**src/rtl/prog_loader_if.sv**
```systemverilog
// Byte-stream valid/ready channel feeding the program loader.
// The master drives data and valid; the slave returns ready.
interface prog_loader_if #(
    parameter int DATA_W = 8
);
    logic [DATA_W-1:0] rx_data;
    logic              rx_valid;
    logic              rx_ready;

    modport master (
        output rx_data,
        output rx_valid,
        input  rx_ready
    );

    modport slave (
        input  rx_data,
        input  rx_valid,
        output rx_ready
    );
endinterface

```
**src/rtl/prog_loader.sv**
```systemverilog
// Boot loader: takes a LEN/payload/CSUM frame, writes the payload to RAM,
// and releases the cpu reset only once the checksum verifies.
module prog_loader #(
    parameter int                 ADDR_W    = 8,
    parameter int                 DATA_W    = 8,
    parameter logic [ADDR_W-1:0]  BASE_ADDR = '0,
    parameter int                 TIMEOUT   = 1000000
) (
    input  logic              clk,
    input  logic              rst,
    prog_loader_if.slave      io_rx,
    input  logic              i_start,
    output logic              o_mem_wren,
    output logic [ADDR_W-1:0] o_mem_addr,
    output logic [DATA_W-1:0] o_mem_data,
    output logic              o_cpu_rst,
    output logic              o_done,
    output logic              o_err
);
    localparam int CW = ((ADDR_W > DATA_W) ? ADDR_W : DATA_W) + 1;
    localparam int TW = $clog2(TIMEOUT + 1);
    localparam logic [CW-1:0] FULL   = CW'(2 ** ADDR_W);
    localparam logic [TW-1:0] T_LAST = TW'(TIMEOUT - 1);

    typedef enum logic [2:0] {
        S_LEN, S_DATA, S_CSUM, S_RUN, S_ERR
    } state_t;

    state_t            r_state;
    logic              r_rx_ready;
    logic [CW-1:0]     r_count;
    logic [DATA_W-1:0] r_sum;
    logic [ADDR_W-1:0] r_ptr;
    logic [TW-1:0]     r_timer;
    logic              r_wren;
    logic [ADDR_W-1:0] r_addr;
    logic [DATA_W-1:0] r_data;
    logic              r_cpu_rst;
    logic              r_done;
    logic              r_err;

    logic              w_accept;
    logic [DATA_W-1:0] w_byte;
    logic [DATA_W-1:0] w_sum_next;
    logic [CW-1:0]     w_len;
    logic              w_tmo;

    assign w_accept   = io_rx.rx_valid & r_rx_ready;
    assign w_byte     = io_rx.rx_data;
    assign w_sum_next = r_sum + w_byte;
    // A LEN of zero stands for a full-RAM image.
    assign w_len      = (w_byte == '0) ? FULL : CW'(w_byte);
    assign w_tmo      = (r_timer == T_LAST);

    always_ff @(posedge clk or posedge rst) begin
        if (rst) begin
            r_state    <= S_LEN;
            r_rx_ready <= 1'b1;
            r_count    <= '0;
            r_sum      <= '0;
            r_ptr      <= BASE_ADDR;
            r_timer    <= '0;
            r_wren     <= 1'b0;
            r_addr     <= BASE_ADDR;
            r_data     <= '0;
            r_cpu_rst  <= 1'b1;
            r_done     <= 1'b0;
            r_err      <= 1'b0;
        end else begin
            r_wren <= 1'b0;
            unique case (r_state)
                S_LEN: begin
                    if (w_accept) begin
                        r_count <= w_len;
                        r_sum   <= '0;
                        r_ptr   <= BASE_ADDR;
                        r_timer <= '0;
                        r_state <= S_DATA;
                    end
                end
                S_DATA: begin
                    if (w_accept) begin
                        r_wren  <= 1'b1;
                        r_addr  <= r_ptr;
                        r_data  <= w_byte;
                        r_ptr   <= r_ptr + ADDR_W'(1);
                        r_sum   <= w_sum_next;
                        r_count <= r_count - CW'(1);
                        r_timer <= '0;
                        if (r_count == CW'(1)) begin
                            r_state <= S_CSUM;
                        end
                    end else if (w_tmo) begin
                        r_state    <= S_ERR;
                        r_rx_ready <= 1'b0;
                        r_err      <= 1'b1;
                    end else begin
                        r_timer <= r_timer + TW'(1);
                    end
                end
                S_CSUM: begin
                    if (w_accept) begin
                        r_timer    <= '0;
                        r_rx_ready <= 1'b0;
                        if (w_sum_next == '0) begin
                            r_state   <= S_RUN;
                            r_cpu_rst <= 1'b0;
                            r_done    <= 1'b1;
                        end else begin
                            r_state <= S_ERR;
                            r_err   <= 1'b1;
                        end
                    end else if (w_tmo) begin
                        r_state    <= S_ERR;
                        r_rx_ready <= 1'b0;
                        r_err      <= 1'b1;
                    end else begin
                        r_timer <= r_timer + TW'(1);
                    end
                end
                S_RUN: begin
                    if (i_start) begin
                        r_state    <= S_LEN;
                        r_rx_ready <= 1'b1;
                        r_cpu_rst  <= 1'b1;
                        r_done     <= 1'b0;
                    end
                end
                S_ERR: begin
                    if (i_start) begin
                        r_state    <= S_LEN;
                        r_rx_ready <= 1'b1;
                        r_err      <= 1'b0;
                    end
                end
                default: begin
                    r_state <= S_LEN;
                end
            endcase
        end
    end

    assign io_rx.rx_ready = r_rx_ready;
    assign o_mem_wren     = r_wren;
    assign o_mem_addr     = r_addr;
    assign o_mem_data     = r_data;
    assign o_cpu_rst      = r_cpu_rst;
    assign o_done         = r_done;
    assign o_err          = r_err;
endmodule
```
**src/flat_wrapper.sv**
```systemverilog
// flat-port wrapper written by rule: the top's interface ports become plain ports
module prog_loader_flat 
#(
    parameter int                 ADDR_W    = 8,
    parameter int                 DATA_W    = 8,
    parameter logic [ADDR_W-1:0]  BASE_ADDR = '0,
    parameter int                 TIMEOUT   = 1000000
)
  (clk, rst, i_start, o_mem_wren, o_mem_addr, o_mem_data, o_cpu_rst, o_done, o_err, io_rx_rx_data, io_rx_rx_valid, io_rx_rx_ready);
  prog_loader_if #(.DATA_W(DATA_W)) io_rx_i ();
  input  logic clk;
  input  logic rst;
  input  logic i_start;
  output logic o_mem_wren;
  output logic [ADDR_W-1:0] o_mem_addr;
  output logic [DATA_W-1:0] o_mem_data;
  output logic o_cpu_rst;
  output logic o_done;
  output logic o_err;
  input wire logic [$bits(io_rx_i.rx_data)-1:0] io_rx_rx_data;
  input wire logic [$bits(io_rx_i.rx_valid)-1:0] io_rx_rx_valid;
  output wire logic [$bits(io_rx_i.rx_ready)-1:0] io_rx_rx_ready;
  assign io_rx_i.rx_data = io_rx_rx_data;
  assign io_rx_i.rx_valid = io_rx_rx_valid;
  assign io_rx_rx_ready = io_rx_i.rx_ready;
  prog_loader #(.ADDR_W(ADDR_W), .DATA_W(DATA_W), .BASE_ADDR(BASE_ADDR), .TIMEOUT(TIMEOUT)) u_core (.clk(clk), .rst(rst), .io_rx(io_rx_i), .i_start(i_start), .o_mem_wren(o_mem_wren), .o_mem_addr(o_mem_addr), .o_mem_data(o_mem_data), .o_cpu_rst(o_cpu_rst), .o_done(o_done), .o_err(o_err));
endmodule
```
**config.mk**
```make
export PLATFORM = ihp-sg13g2
export DESIGN_NAME = prog_loader_flat
export DESIGN_NICKNAME = d
export VERILOG_FILES = /design/src/rtl/prog_loader_if.sv /design/src/rtl/prog_loader.sv /design/src/flat_wrapper.sv
export SDC_FILE = /design/constraint.sdc
export NUM_CORES = 1
export LEC_CHECK = 0
export BUFFER_PORTS_ARGS = -buffer_cell sg13g2_buf_4
export CORE_UTILIZATION = 40
export CTS_BUF_LIST = sg13g2_buf_2 sg13g2_buf_4 sg13g2_buf_8
export DETAILED_ROUTE_END_ITERATION = 10
export PLACE_DENSITY_LB_ADDON = 0.12
export SLEW_MARGIN = 10
export SYNTH_ARGS = -nofsm -noshare
export SYNTH_HDL_FRONTEND = slang
export SYNTH_SLANG_ARGS = --single-unit
```
**constraint.sdc**
```tcl
create_clock -name clk -period 1.7 [get_ports clk]
set_clock_uncertainty 0.05 [all_clocks]
set_input_delay 0.34 -clock clk [delete_from_list [all_inputs] [get_ports clk]]
set_output_delay 0.34 -clock clk [all_outputs]
set_load 0.01 [all_outputs]
```
After elaboration in Yosys (flattened, before gate mapping)
Index checks and enable logic that the tools add are counted.
{"block": "totals", "out_inout_bits": 21, "in_bits": 12, "elab_cells": 91, "ff_bits": 69}
{"block": "classes", "n_bitwise": 1, "eq_ne": 17, "muxes": 40, "addsub": 4, "reduce_logical": 17}
{"operator": "20-bit two-way mux", "count": 3}
{"operator": "20-bit one-hot mux with 2 select lines", "count": 1}
{"operator": "8-bit one-hot mux with 2 select lines", "count": 2}
{"operator": "9-bit two-way mux", "count": 3}
{"operator": "8-bit two-way mux", "count": 3}
{"operator": "3-bit two-way mux", "count": 7}
{"operator": "20-bit by 1-bit adder with 20-bit output (second input constant)", "count": 1}
{"operator": "20-bit equality test (second input constant)", "count": 1}
{"operator": "9-bit one-hot mux with 2 select lines", "count": 1}
{"operator": "8-bit zero test", "count": 2}
{"operator": "1-bit two-way mux", "count": 15}
{"operator": "3-bit one-hot mux with 4 select lines", "count": 1}
{"operator": "3-bit AND reduction", "count": 4}
{"operator": "2-bit by 1-bit != test with 1-bit output (second input constant)", "count": 5}
{"operator": "9-bit by 1-bit equality test with 1-bit output (second input constant)", "count": 1}
{"operator": "9-bit by 1-bit subtractor with 9-bit output (second input constant)", "count": 1}
{"operator": "8-bit by 1-bit adder with 8-bit output (second input constant)", "count": 1}
{"operator": "8-bit adder", "count": 1}
{"operator": "4-bit AND reduction", "count": 2}
{"operator": "3-bit by 2-bit equality test with 1-bit output (second input constant)", "count": 2}
{"operator": "2-bit != test (second input constant)", "count": 3}
{"operator": "3-bit != test (second input constant)", "count": 2}
{"operator": "1-bit one-hot mux with 3 select lines", "count": 2}
{"operator": "2-bit nonzero test", "count": 3}
{"operator": "9 further kinds", "count": 12}

Longest topological paths before layout
Gate-level depths: netlist of run 1.
{"block": "logic_depth", "ltp_word": 5, "depth_mapped": 10}

Least setup slack after synthesis of run 1
OpenSTA, ideal clock, no wires.
{"block": "synth_path", "path_type": "input to register", "start": "in io_rx_rx_data[1]", "end": "reg u_core.r_state[2]", "arrival_time_ns": 1.354, "cell_stages": 9, "path_buffers": 2, "slack_ns": 0.168, "setup_ns": 0.128, "required_time_ns": 1.522, "path_cell_list": "buf_8 a22oi_1 or3_1 buf_4 a21o_1 nand3_1 a21o_1 a221oi_1 a21oi_1"}
{"block": "synth_via", "elab_chain_len": 5}
{"element": "start: declaration", "line": "flat_wrapper.sv:20", "rtl": "input wire logic [$bits(io_rx_i.rx_data)-1:0] io_rx_rx_data;"}
{"element": "8-bit adder", "line": "prog_loader.sv:50", "rtl": "assign w_sum_next = r_sum + w_byte;"}
{"element": "8-bit zero test", "line": "prog_loader.sv:105", "rtl": "if (w_sum_next == '0) begin"}
{"element": "3-bit two-way mux", "line": "prog_loader.sv:105"}
{"element": "3-bit two-way mux", "line": "prog_loader.sv:102", "rtl": "if (w_accept) begin"}
{"element": "3-bit one-hot mux with 4 select lines", "line": "prog_loader.sv:71", "rtl": "unique case (r_state)"}
{"element": "end signal: assignment", "line": "prog_loader.sv:78", "rtl": "r_state <= S_DATA;"}
{"element": "end signal: assignment", "line": "prog_loader.sv:106", "rtl": "r_state <= S_RUN;"}
{"element": "end signal: assignment", "line": "prog_loader.sv:110", "rtl": "r_state <= S_ERR;"}
{"element": "end: declaration", "line": "prog_loader.sv:29", "rtl": "state_t r_state;"}
No other way between the ends.
A chain may end at the register's enable or synchronous reset.

Final worst setup path of run 1
{"block": "layout_path", "start": "reg u_core.r_sum[1]", "end": "reg u_core.r_state[2]"}
{"block": "layout_via", "elab_chain_len": 5}
{"element": "start: declaration", "line": "prog_loader.sv:32", "rtl": "logic [DATA_W-1:0] r_sum;"}
{"element": "start signal: assignment", "line": "prog_loader.sv:87", "rtl": "r_sum <= w_sum_next;"}
{"element": "8-bit adder", "line": "prog_loader.sv:50"}
{"element": "8-bit zero test", "line": "prog_loader.sv:105"}
{"element": "3-bit two-way mux", "line": "prog_loader.sv:105"}
{"element": "3-bit two-way mux", "line": "prog_loader.sv:102"}
{"element": "3-bit one-hot mux with 4 select lines", "line": "prog_loader.sv:71"}
No other way between the ends.

==> results.json, run 1 <==
{
  "power_frac_comb_pct": 23.8,
  "yosysUniqueCellTypes": 33,
  "die_h_um": 172,
  "rsz0062_at_grt": "false",
  "p_int_mw": 4.12,
  "ys_ff_latch": 69,
  "fanout_violations": 1,
  "die_area_um2": 29600,
  "ys_seq_area_share_pct": 44.9,
  "drt_iter0_markers": 181,
  "setup_viol": 0,
  "worst_setup_path_end_kind": "register",
  "n_antenna_cell": 0,
  "synth_area_per_cell_um2": 15.8,
  "via_per_inst": 6.42,
  "status": "complete, but fails checks",
  "setup_tns_ns": 0,
  "hold_viol": 0,
  "p_seq_share_pct": 54.2,
  "hold_class": "in2reg",
  "clkSinkCount": 69,
  "tightest_slew_ns": 0.331,
  "leakage_nw": 645,
  "drv_cap": 0,
  "yosysMostFrequentCell": "dfrbpq_1",
  "grt.overflow.total": 0,
  "nWellTaps": 0,
  "path_clk_slew_ns": 0.04,
  "grt_usage_pct": 6.69,
  "dr_wl_metal4_um": 462,
  "vias": 3571,
  "synth-main-ff-cell": "dfrbpq_1",
  "wire_per_inst_um": 24.9,
  "die_w_um": 172,
  "synthTopCellsByCount": "dfrbpq_1, nor2_1, o21ai_1",
  "crit_slowest_cell": "dfrbpq_1",
  "io_buffers": 32,
  "multi_input_area_um2": 3620,
  "cp_slowest_stage_delay_ns": 0.26,
  "clock_path_buffers": 2,
  "p_sw_mw": 1.41,
  "synthesis.area_um2": 7530,
  "htreeDepth": 4,
  "num-fill-cells": 1076,
  "violations": "max-fanout violations",
  "antenna_found_initial": 0,
  "yosys-top-cells-area": "dfrbpq_1, nor2_1, mux2_1, o21ai_1, xor2_1",
  "dr_wl_metal3_um": 6190,
  "hpwl_um": 10300,
  "crit_arrival_ns": 1.68,
  "wl_metal2_um": 7170,
  "path_common_cell": "a221oi_1",
  "cts_tree": "done",
  "yosys.area.top_type": "dfrbpq_1",
  "io_pins": 33,
  "initial_core_util_pct": 41.6,
  "worstSetupStartpointType": "register",
  "drtPass1Iterations": 4,
  "cts_buffers": 17,
  "seqCellArea_um2": 3380,
  "synth_cells": 475,
  "finalCritPeriodShare_pct": 89.3,
  "synth_warnings": 1,
  "insertion_delay_ns": 0.34,
  "worstPathCellList": "a22oi_1, or3_1, a221oi_1, nor4_1, a21o_1, a221oi_1, a21oi_1",
  "ir_drop_mv": 4.12,
  "crit_type": "reg2reg",
  "coreArea_um2": 18100,
  "final_antenna_net_count": 0,
  "max_slew_margin_pct": 86.8,
  "worst-path-max-fanout": 8,
  "grt_max_degree": 17,
  "fmax_ghz": 0.659,
  "fin_cells": 556,
  "p_per_area_nw_per_um2": 650,
  "clockPowerShare_pct": 22.0,
  "netlist.area_leader.share_pct": 44.9,
  "grt_pass1_vias": 3617,
  "cts_root_buf": "buf_4",
  "nets": 559,
  "min_period_ns": 1.52,
  "drc": 0,
  "wl_um": 13800,
  "rows": 35,
  "slew_viol_final": 0,
  "dr.max_layer_used": "Metal4",
  "areaGrowthSynthToFinish_pct": 13.1,
  "grt_pass1_wl_um": 22500,
  "drive_above_1_share_pct": 12.1,
  "synth_fp_nets": 487,
  "p_sw_share_pct": 25.5,
  "dpl.cell_count": 525,
  "gp_congestion": 0.471,
  "required_ns": 1.87
}
[sequential cells by signal (all words and copies together) (netlist names)]
name and cells:
u_core.o_mem_data 8, u_core.r_timer 20, u_core.o_err 1, u_core.r_ptr 8, u_core.r_count 9, u_core.io_rx.rx_ready 1, u_core.r_state 3, u_core.o_mem_wren 1
u_core.o_cpu_rst 1, u_core.o_mem_addr 8, u_core.o_done 1, u_core.r_sum 8
[cell usage in the layout (no fill, tap or decap), types with 15 or more instances in the layout]
master / n
dfrbpq_1: 69
nor2_1: 51
buf_1: 48
o21ai_1: 40
inv_1: 37
buf_4: 33
nand2_1: 25
nand3_1: 24
a21oi_1: 22
mux2_1: 20
xor2_1: 18
buf_8: 18
a22oi_1: 17
nor3_1: 17
and2_1: 15
[power by group through the flow]
stage	clock network (mW)	logic [mW]	registers [mW]
after detailed placement	0	1.32	3.02
after global routing	1.32	1.47	3.04
after global placement	0	1.31	3.02
final	1.22	1.32	3.00
after CTS	1.25	1.33	3.00
after floorplan	0	0.906	2.97
[area by class of cell]
class / instances / area share (%)
repair buffers: 88 / 10.7
clock buffers: 17 / 4.60
flip-flops and latches: 69 / 39.7
clock inverters: 11 / 0.703
inverters: 27 / 1.75
multi-input cells: 344 / 42.5
[worst max-delay path, delay by kind of cell (launching register included)]
kind            cells  cell delay, ns
compound gates      5            0.76
simple gates        2            0.32
flops               1            0.26
[metrics by stage]
stage	hold WS, ns	total power [mW]	setup WS, ns	util (%)	instance area [um^2]
finish	0.161	5.53	0.182	47.1	8520
global route	0.130	5.84	0.0189	47.1	8520
CTS	0.143	5.58	0.165	46.9	8500
detailed placement	0.240	4.34	0.0222	44.4	8040
global placement	0.237	4.32	0.0540	44.4	8040
floorplan	0.221	3.88	0.168	-	7530
[timing repair]
item / CTS / global route
setup buffers: 0 / 3
resized for setup: 0 / 0
setup endpoints to repair: 0 / 2
hold buffers: 0 / 0
[metal layers]
layer	track usage, %	vias up
Metal5	0	-
Metal4	0	0
Metal3	10.4	85
Metal2	17.0	1609
Metal1	-	1877
[kinds of logic (layout without fill, tap and decap cells)]
group | count (synthesis) | count (layout) | synth area share, %
flops | 69 | 69 | 44.9
xor+xnor | 31 | 31 | 5.98
buf+inv | 62 | 143 | 6.99
mux | 20 | 20 | 4.82
simple gates | 193 | 193 | 23.5
compound gates | 100 | 100 | 13.8
[path summary, 6_finish.rpt]
check	startpoint	endpoint	slack, ns	depth (start not counted)
max in group asynchronous	rst	u_core.o_mem_addr[0]	0.91	4
worst max register to register	u_core.r_sum[1]	u_core.r_state[2]	0.18	7
worst min-delay path	io_rx_rx_data[3]	u_core.r_count[3]	0.16	2
worst max-delay path	u_core.r_sum[1]	u_core.r_state[2]	0.18	7
min in group asynchronous	rst	u_core.o_mem_addr[3]	0.18	2
worst min register to register	u_core.r_timer[17]	u_core.r_timer[17]	0.25	1
Power figures use the tool's default switching activity.
==> run 2: changes to the inputs <==
- ABC_CLOCK_PERIOD_IN_PS: default -> 1750
- clock period: 1.7 -> 1.75 ns (I/O delays scaled with it)
==> run 2 against run 1 <==
- the flow still finishes with violations (max-fanout violations)
- combinational power shrank 4%
- final cell count decreased by 0.36%
- wire length shrank 0.49%
- clock power barely moved
- die area unchanged
- non-clock buffer count decreased by 2
- critical path type unchanged
- largest cell class unchanged
==> results.json, run 2 (synthesis results as in run 1) <==
{
  "fin_cells": 554,
  "io_pins": 33,
  "crit_type": "reg2reg",
  "path_clk_slew_ns": 0.03,
  "coreArea_um2": 18100,
  "cts_root_buf": "buf_4",
  "min_period_ns": 1.57,
  "grt_usage_pct": 6.64,
  "drive_above_1_share_pct": 12.1,
  "cts_buffers": 17,
  "status": "complete, but fails checks",
  "htreeDepth": 4,
  "clock_path_buffers": 2,
  "io_buffers": 32,
  "die_area_um2": 29600,
  "hpwl_um": 10300,
  "crit_arrival_ns": 1.71,
  "dpl.cell_count": 526,
  "cts_tree": "done",
  "fanout_violations": 1,
  "insertion_delay_ns": 0.33,
  "setup_viol": 0,
  "grt_max_degree": 17,
  "layout_commonest_cell": "dfrbpq_1",
  "p_int_mw": 4.00,
  "grt.overflow.total": 0,
  "cp_slowest_stage_delay_ns": 0.26,
  "p_sw_mw": 1.38,
  "p_seq_share_pct": 54.4,
  "cts_resized": 0,
  "setup_tns_ns": 0,
  "drv_cap": 0,
  "rsz0062_at_grt": "false",
  "areaGrowthSynthToFinish_pct": 12.9,
  "cts_setup_buffers": 0,
  "drc": 0,
  "worst-path-max-fanout": 8,
  "violations": "max-fanout violations",
  "worstSetupStartpointType": "register",
  "rows": 35,
  "grt_pass1_vias": 3622,
  "die_w_um": 172,
  "ir_drop_mv": 5.80,
  "p_sw_share_pct": 25.6,
  "worst_setup_path_end_kind": "register",
  "gp_congestion": 0.472,
  "final_antenna_net_count": 0,
  "clockPowerShare_pct": 22.0,
  "die_h_um": 172,
  "leakage_nw": 642,
  "antenna_found_initial": 0,
  "hold_viol": 0,
  "largest_register_ffs": 20,
  "power_frac_comb_pct": 23.5,
  "drt_iter0_markers": 257,
  "hold_class": "in2reg",
  "clkSinkCount": 69,
  "largestRegisters": "u_core.r_timer: 20 flops, u_core.r_count: 9 flops",
  "tightest_slew_ns": 0.333,
  "p_per_area_nw_per_um2": 633,
  "via_per_inst": 6.36,
  "grt_pass1_wl_um": 22800,
  "slew_viol_final": 0,
  "worstPathCellList": "a22oi_1, or3_1, a21oi_1, o21ai_1, a221oi_1, o21ai_1, a221oi_1",
  "required_ns": 1.88,
  "nets": 557,
  "drtPass1Iterations": 4,
  "crit_slowest_cell": "dfrbpq_1",
  "initial_core_util_pct": 41.6,
  "n_antenna_cell": 0,
  "max_slew_margin_pct": 86.7,
  "mostFrequentLayoutCells": "dfrbpq_1, nor2_1, buf_1",
  "nWellTaps": 0,
  "cts_hold_buf": 0,
  "vias": 3524,
  "fmax_ghz": 0.637,
  "wl_um": 13800,
  "regMostFlops": "u_core.r_timer",
  "finalCritPeriodShare_pct": 89.8,
  "wire_per_inst_um": 24.8
}
[run 2: path summary, 6_finish.rpt]
check / from / to / slack [ns] / depth (start not counted)
worst max-delay path: u_core.r_sum[1] / u_core.r_state[1] / 0.18 / 7
worst min-delay path: io_rx_rx_data[1] / u_core.o_mem_data[1] / 0.19 / 2
worst max register to register: u_core.r_sum[1] / u_core.r_state[1] / 0.18 / 7
worst min register to register: u_core.o_done / u_core.o_done / 0.24 / 2
max in group asynchronous: rst / u_core.o_mem_data[4] / 0.97 / 4
min in group asynchronous: rst / u_core.o_mem_data[6] / 0.20 / 2
[run 2: power groups by stage]
stage	Combinational, mW	Sequential (mW)	Clock, mW
4_1_cts	1.28	2.93	1.21
6_report	1.27	2.93	1.19
2_1_floorplan	0.880	2.89	0
5_1_grt	1.41	2.98	1.29
3_5_place_dp	1.27	2.95	0
3_3_place_gp	1.27	2.95	0
[run 2: final cells by class]
class,count,area (um^2)
clock buffers,17,392
clock inverters,11,59.9
fillers,1092,9600
inverters,27,149
multi-input cells,344,3620
flip-flops and latches,69,3380
repair buffers,86,900
[run 2: metrics by stage]
stage / power, mW / util, % / setup WS [ns] / hold slack (ns) / area [um^2]
2_1_floorplan: 3.77 / - / 0.208 / 0.221 / 7530
3_3_place_gp: 4.21 / 44.5 / 0.0888 / 0.234 / 8050
3_5_place_dp: 4.22 / 44.5 / 0.0498 / 0.243 / 8050
4_1_cts: 5.42 / 47.0 / 0.176 / 0.171 / 8500
5_1_grt: 5.68 / 47.0 / 0.0536 / 0.170 / 8500
6_report: 5.38 / 47.0 / 0.179 / 0.190 / 8500
[run 2: layer usage]
layer   vias to the layer above  track usage, %  wire (um)
Metal5                        -               0         12
Metal4                        4               0        303
Metal3                       62            10.3       6080
Metal2                     1583            16.9       7360
Metal1                     1875               -          -
[run 2: critical path: cells and delay by family (launching register included)]
| family | cells | cell delay (ns) |
|---|---|---|
| compound gates | 6 | 0.86 |
| flops | 1 | 0.26 |
| simple gates | 1 | 0.25 |
==> run 3: changes to the inputs <==
- ABC_AREA: default -> 1
- CORE_UTILIZATION: 40 -> 42
==> run 3 against run 2 <==
- the run still ends with max-fanout violations unresolved
- non-clock buffer count down 4
- sequential share of layout area is 3.4 points higher
- clock power is essentially flat
- critical path depth grew 7
==> results.json, run 3 <==
{
  "num-fill-cells": 873,
  "grt_max_degree": 17,
  "largest_register_ffs": 20,
  "coreArea_um2": 15100,
  "finalCritPeriodShare_pct": 91.6,
  "violations": "max-fanout violations",
  "via_per_inst": 5.86,
  "antenna_found_initial": 0,
  "min_period_ns": 1.60,
  "synth_warnings": 1,
  "grt.overflow.total": 0,
  "synthTopCellsByCount": "dfrbpq_1, inv_1, nand2_1",
  "io_buffers": 32,
  "worst_setup_path_end_kind": "register",
  "synth_cells": 435,
  "dpl_cell_area_um2": 7350,
  "hold_path.startpoint": "io_rx_rx_data[2]",
  "drtPass1Iterations": 4,
  "r2r_start": "u_core.r_sum[2]",
  "stdcell_area_um2": 7840,
  "yosys-top-cells-area": "dfrbpq_1, nand2_1, nor2_1, inv_1, o21ai_1",
  "ir_drop_mv": 8.18,
  "synth-main-ff-cell": "dfrbpq_1",
  "crit_arrival_ns": 1.77,
  "cts_tree": "done",
  "critPathLaunch": "u_core.r_sum[2]",
  "io_pins": 33,
  "fmax_ghz": 0.624,
  "mostFrequentLayoutCells": "inv_1, dfrbpq_1, nand2_1",
  "fin_cells": 538,
  "vias": 3153,
  "wire_per_inst_um": 21.7,
  "worst-path-max-fanout": 3,
  "nWellTaps": 0,
  "synthesis.area_um2": 6590,
  "htreeDepth": 4,
  "regMostFlops": "u_core.r_timer",
  "synth_fp_nets": 447,
  "drc": 0,
  "crit_type": "reg2reg",
  "path_clk_slew_ns": 0.04,
  "clkSinkCount": 69,
  "rows": 32,
  "dpl.cell_count": 507,
  "n_antenna_cell": 0,
  "drive_above_1_share_pct": 15.4,
  "cts_hold_buf": 0,
  "leakage_nw": 496,
  "ys_ff_latch": 69,
  "worstSetupStartpointType": "register",
  "max_slew_margin_pct": 84.5,
  "status": "complete, but fails checks",
  "yosysMostFrequentCell": "dfrbpq_1",
  "p_total_mw": 3.30,
  "setup_slack_ns": 0.146,
  "die_w_um": 160,
  "grt_pass1_wl_um": 19300,
  "nets": 541,
  "setup_viol": 0,
  "grt_usage_pct": 6.39,
  "required_ns": 1.91,
  "largestRegisters": "u_core.r_timer: 20 flops, u_core.r_count: 9 flops",
  "clock_path_buffers": 2,
  "slew_viol_final": 0,
  "wl_um": 11700,
  "p_per_area_nw_per_um2": 421,
  "yosysUniqueCellTypes": 28,
  "areaGrowthSynthToFinish_pct": 19.0,
  "dpl_worst_slack_ns": -0.0657,
  "cts_root_buf": "buf_4",
  "yosys.area.top_type": "dfrbpq_1",
  "layout_commonest_cell": "inv_1",
  "die_h_um": 160,
  "initial_core_util_pct": 43.6,
  "fanout_violations": 1,
  "hold_class": "in2reg",
  "hpwl_um": 9000,
  "insertion_delay_ns": 0.33,
  "ys_seq_area_share_pct": 51.3,
  "final_antenna_net_count": 0,
  "die_area_um2": 25700,
  "synth_area_per_cell_um2": 15.1,
  "gp_congestion": 0.466,
  "fin_util_pct": 51.9,
  "cts_buffers": 17,
  "netlist.area_leader.share_pct": 51.3,
  "hold_viol": 0,
  "drt_iter0_markers": 138,
  "drv_cap": 0,
  "grt_pass1_vias": 3269,
  "tightest_slew_ns": 0.388
}
run 3: changes by cell type in the layout (fill, tap and decap cells not counted), moves of 10 or more:
cell and delta:
mux2_1 -11, nand2_2 +13, inv_1 +33, and2_1 -14
nand2_1 +30, nand3_1 -10, a221oi_1 -10
run 3: stage by stage:
stage | setup TNS [ns] | hold slack, ns
2_1_floorplan | 0 | 0.226
3_3_place_gp | -0.0188 | 0.238
3_5_place_dp | -0.180 | 0.235
4_1_cts | 0 | 0.159
5_1_grt | -0.0119 | 0.140
6_report | 0 | 0.169
run 3: cells by family (layout without fill, tap and decap cells):
logic type             after synthesis  after routing  share of synthesized area [%]
flip-flops                          69             69                           51.3
XOR/XNOR                            16             16                           3.53
multiplexers                         9              9                           2.48
buffers and inverters               70            173                           6.09
AND/OR/NAND/NOR                    196            196                           25.7
AO/OA/AOI/OAI                       75             75                           10.9
run 3: report_power, final:
group | internal [mW] | switching, mW
Clock | 0.707 | 0.457
Sequential | 2.03 | 0.000507
Combinational | 0.0424 | 0.0601
Total | 2.78 | 0.518
run 3: layer usage:
layer / vias up / share of wire, % / routed length (um) / global-route usage (%)
Metal3: 50 / 49 / 5720 / 11.2
Metal4: 0 / 2.5 / 288 / 0
Metal1: 1694 / - / - / -
Metal2: 1409 / 49 / 5690 / 14.7
Metal5: - / 0 / 0 / 0
run 3: critical path, stage by stage (launching register included):
cell and delay [ns]:
dfrbpq_1 0.21, xor2_1 0.16, nand2_1 0.09, nand2_2 0.05, xor2_1 0.09, nor2b_2 0.07, nand2_2 0.05, nor2_2 0.05
nor2b_2 0.11, nor2b_2 0.12, nor2b_2 0.12, nand4_1 0.16, nand2_1 0.07, nand2_1 0.05, nand2_1 0.03
run 3: layout make-up:
class	instances	area [um^2]	share of cell area, %
clock buffers	17	392	5.00
clock inverters	11	59.9	0.764
inverters	63	350	4.47
multi-input cells	296	2820	35.9
flip-flops and latches	69	3380	43.2
repair buffers	82	835	10.6
run 3: timing repair:
item                       in CTS  in global routing
resized for setup               0                  5
setup buffers                   0                  3
setup endpoints to repair       0                  5
run 3: path summary, 6_finish.rpt:
path / cells after the start / end / slack, ns
setup / recovery: 14 / u_core.o_err / 0.15
hold / removal: 2 / u_core.o_mem_data[2] / 0.17
setup reg to reg: 14 / u_core.o_err / 0.15
hold reg to reg: 2 / u_core.r_sum[7] / 0.25
max in group asynchronous: 4 / u_core.o_mem_data[5] / 0.99
min in group asynchronous: 2 / u_core.o_mem_addr[5] / 0.19
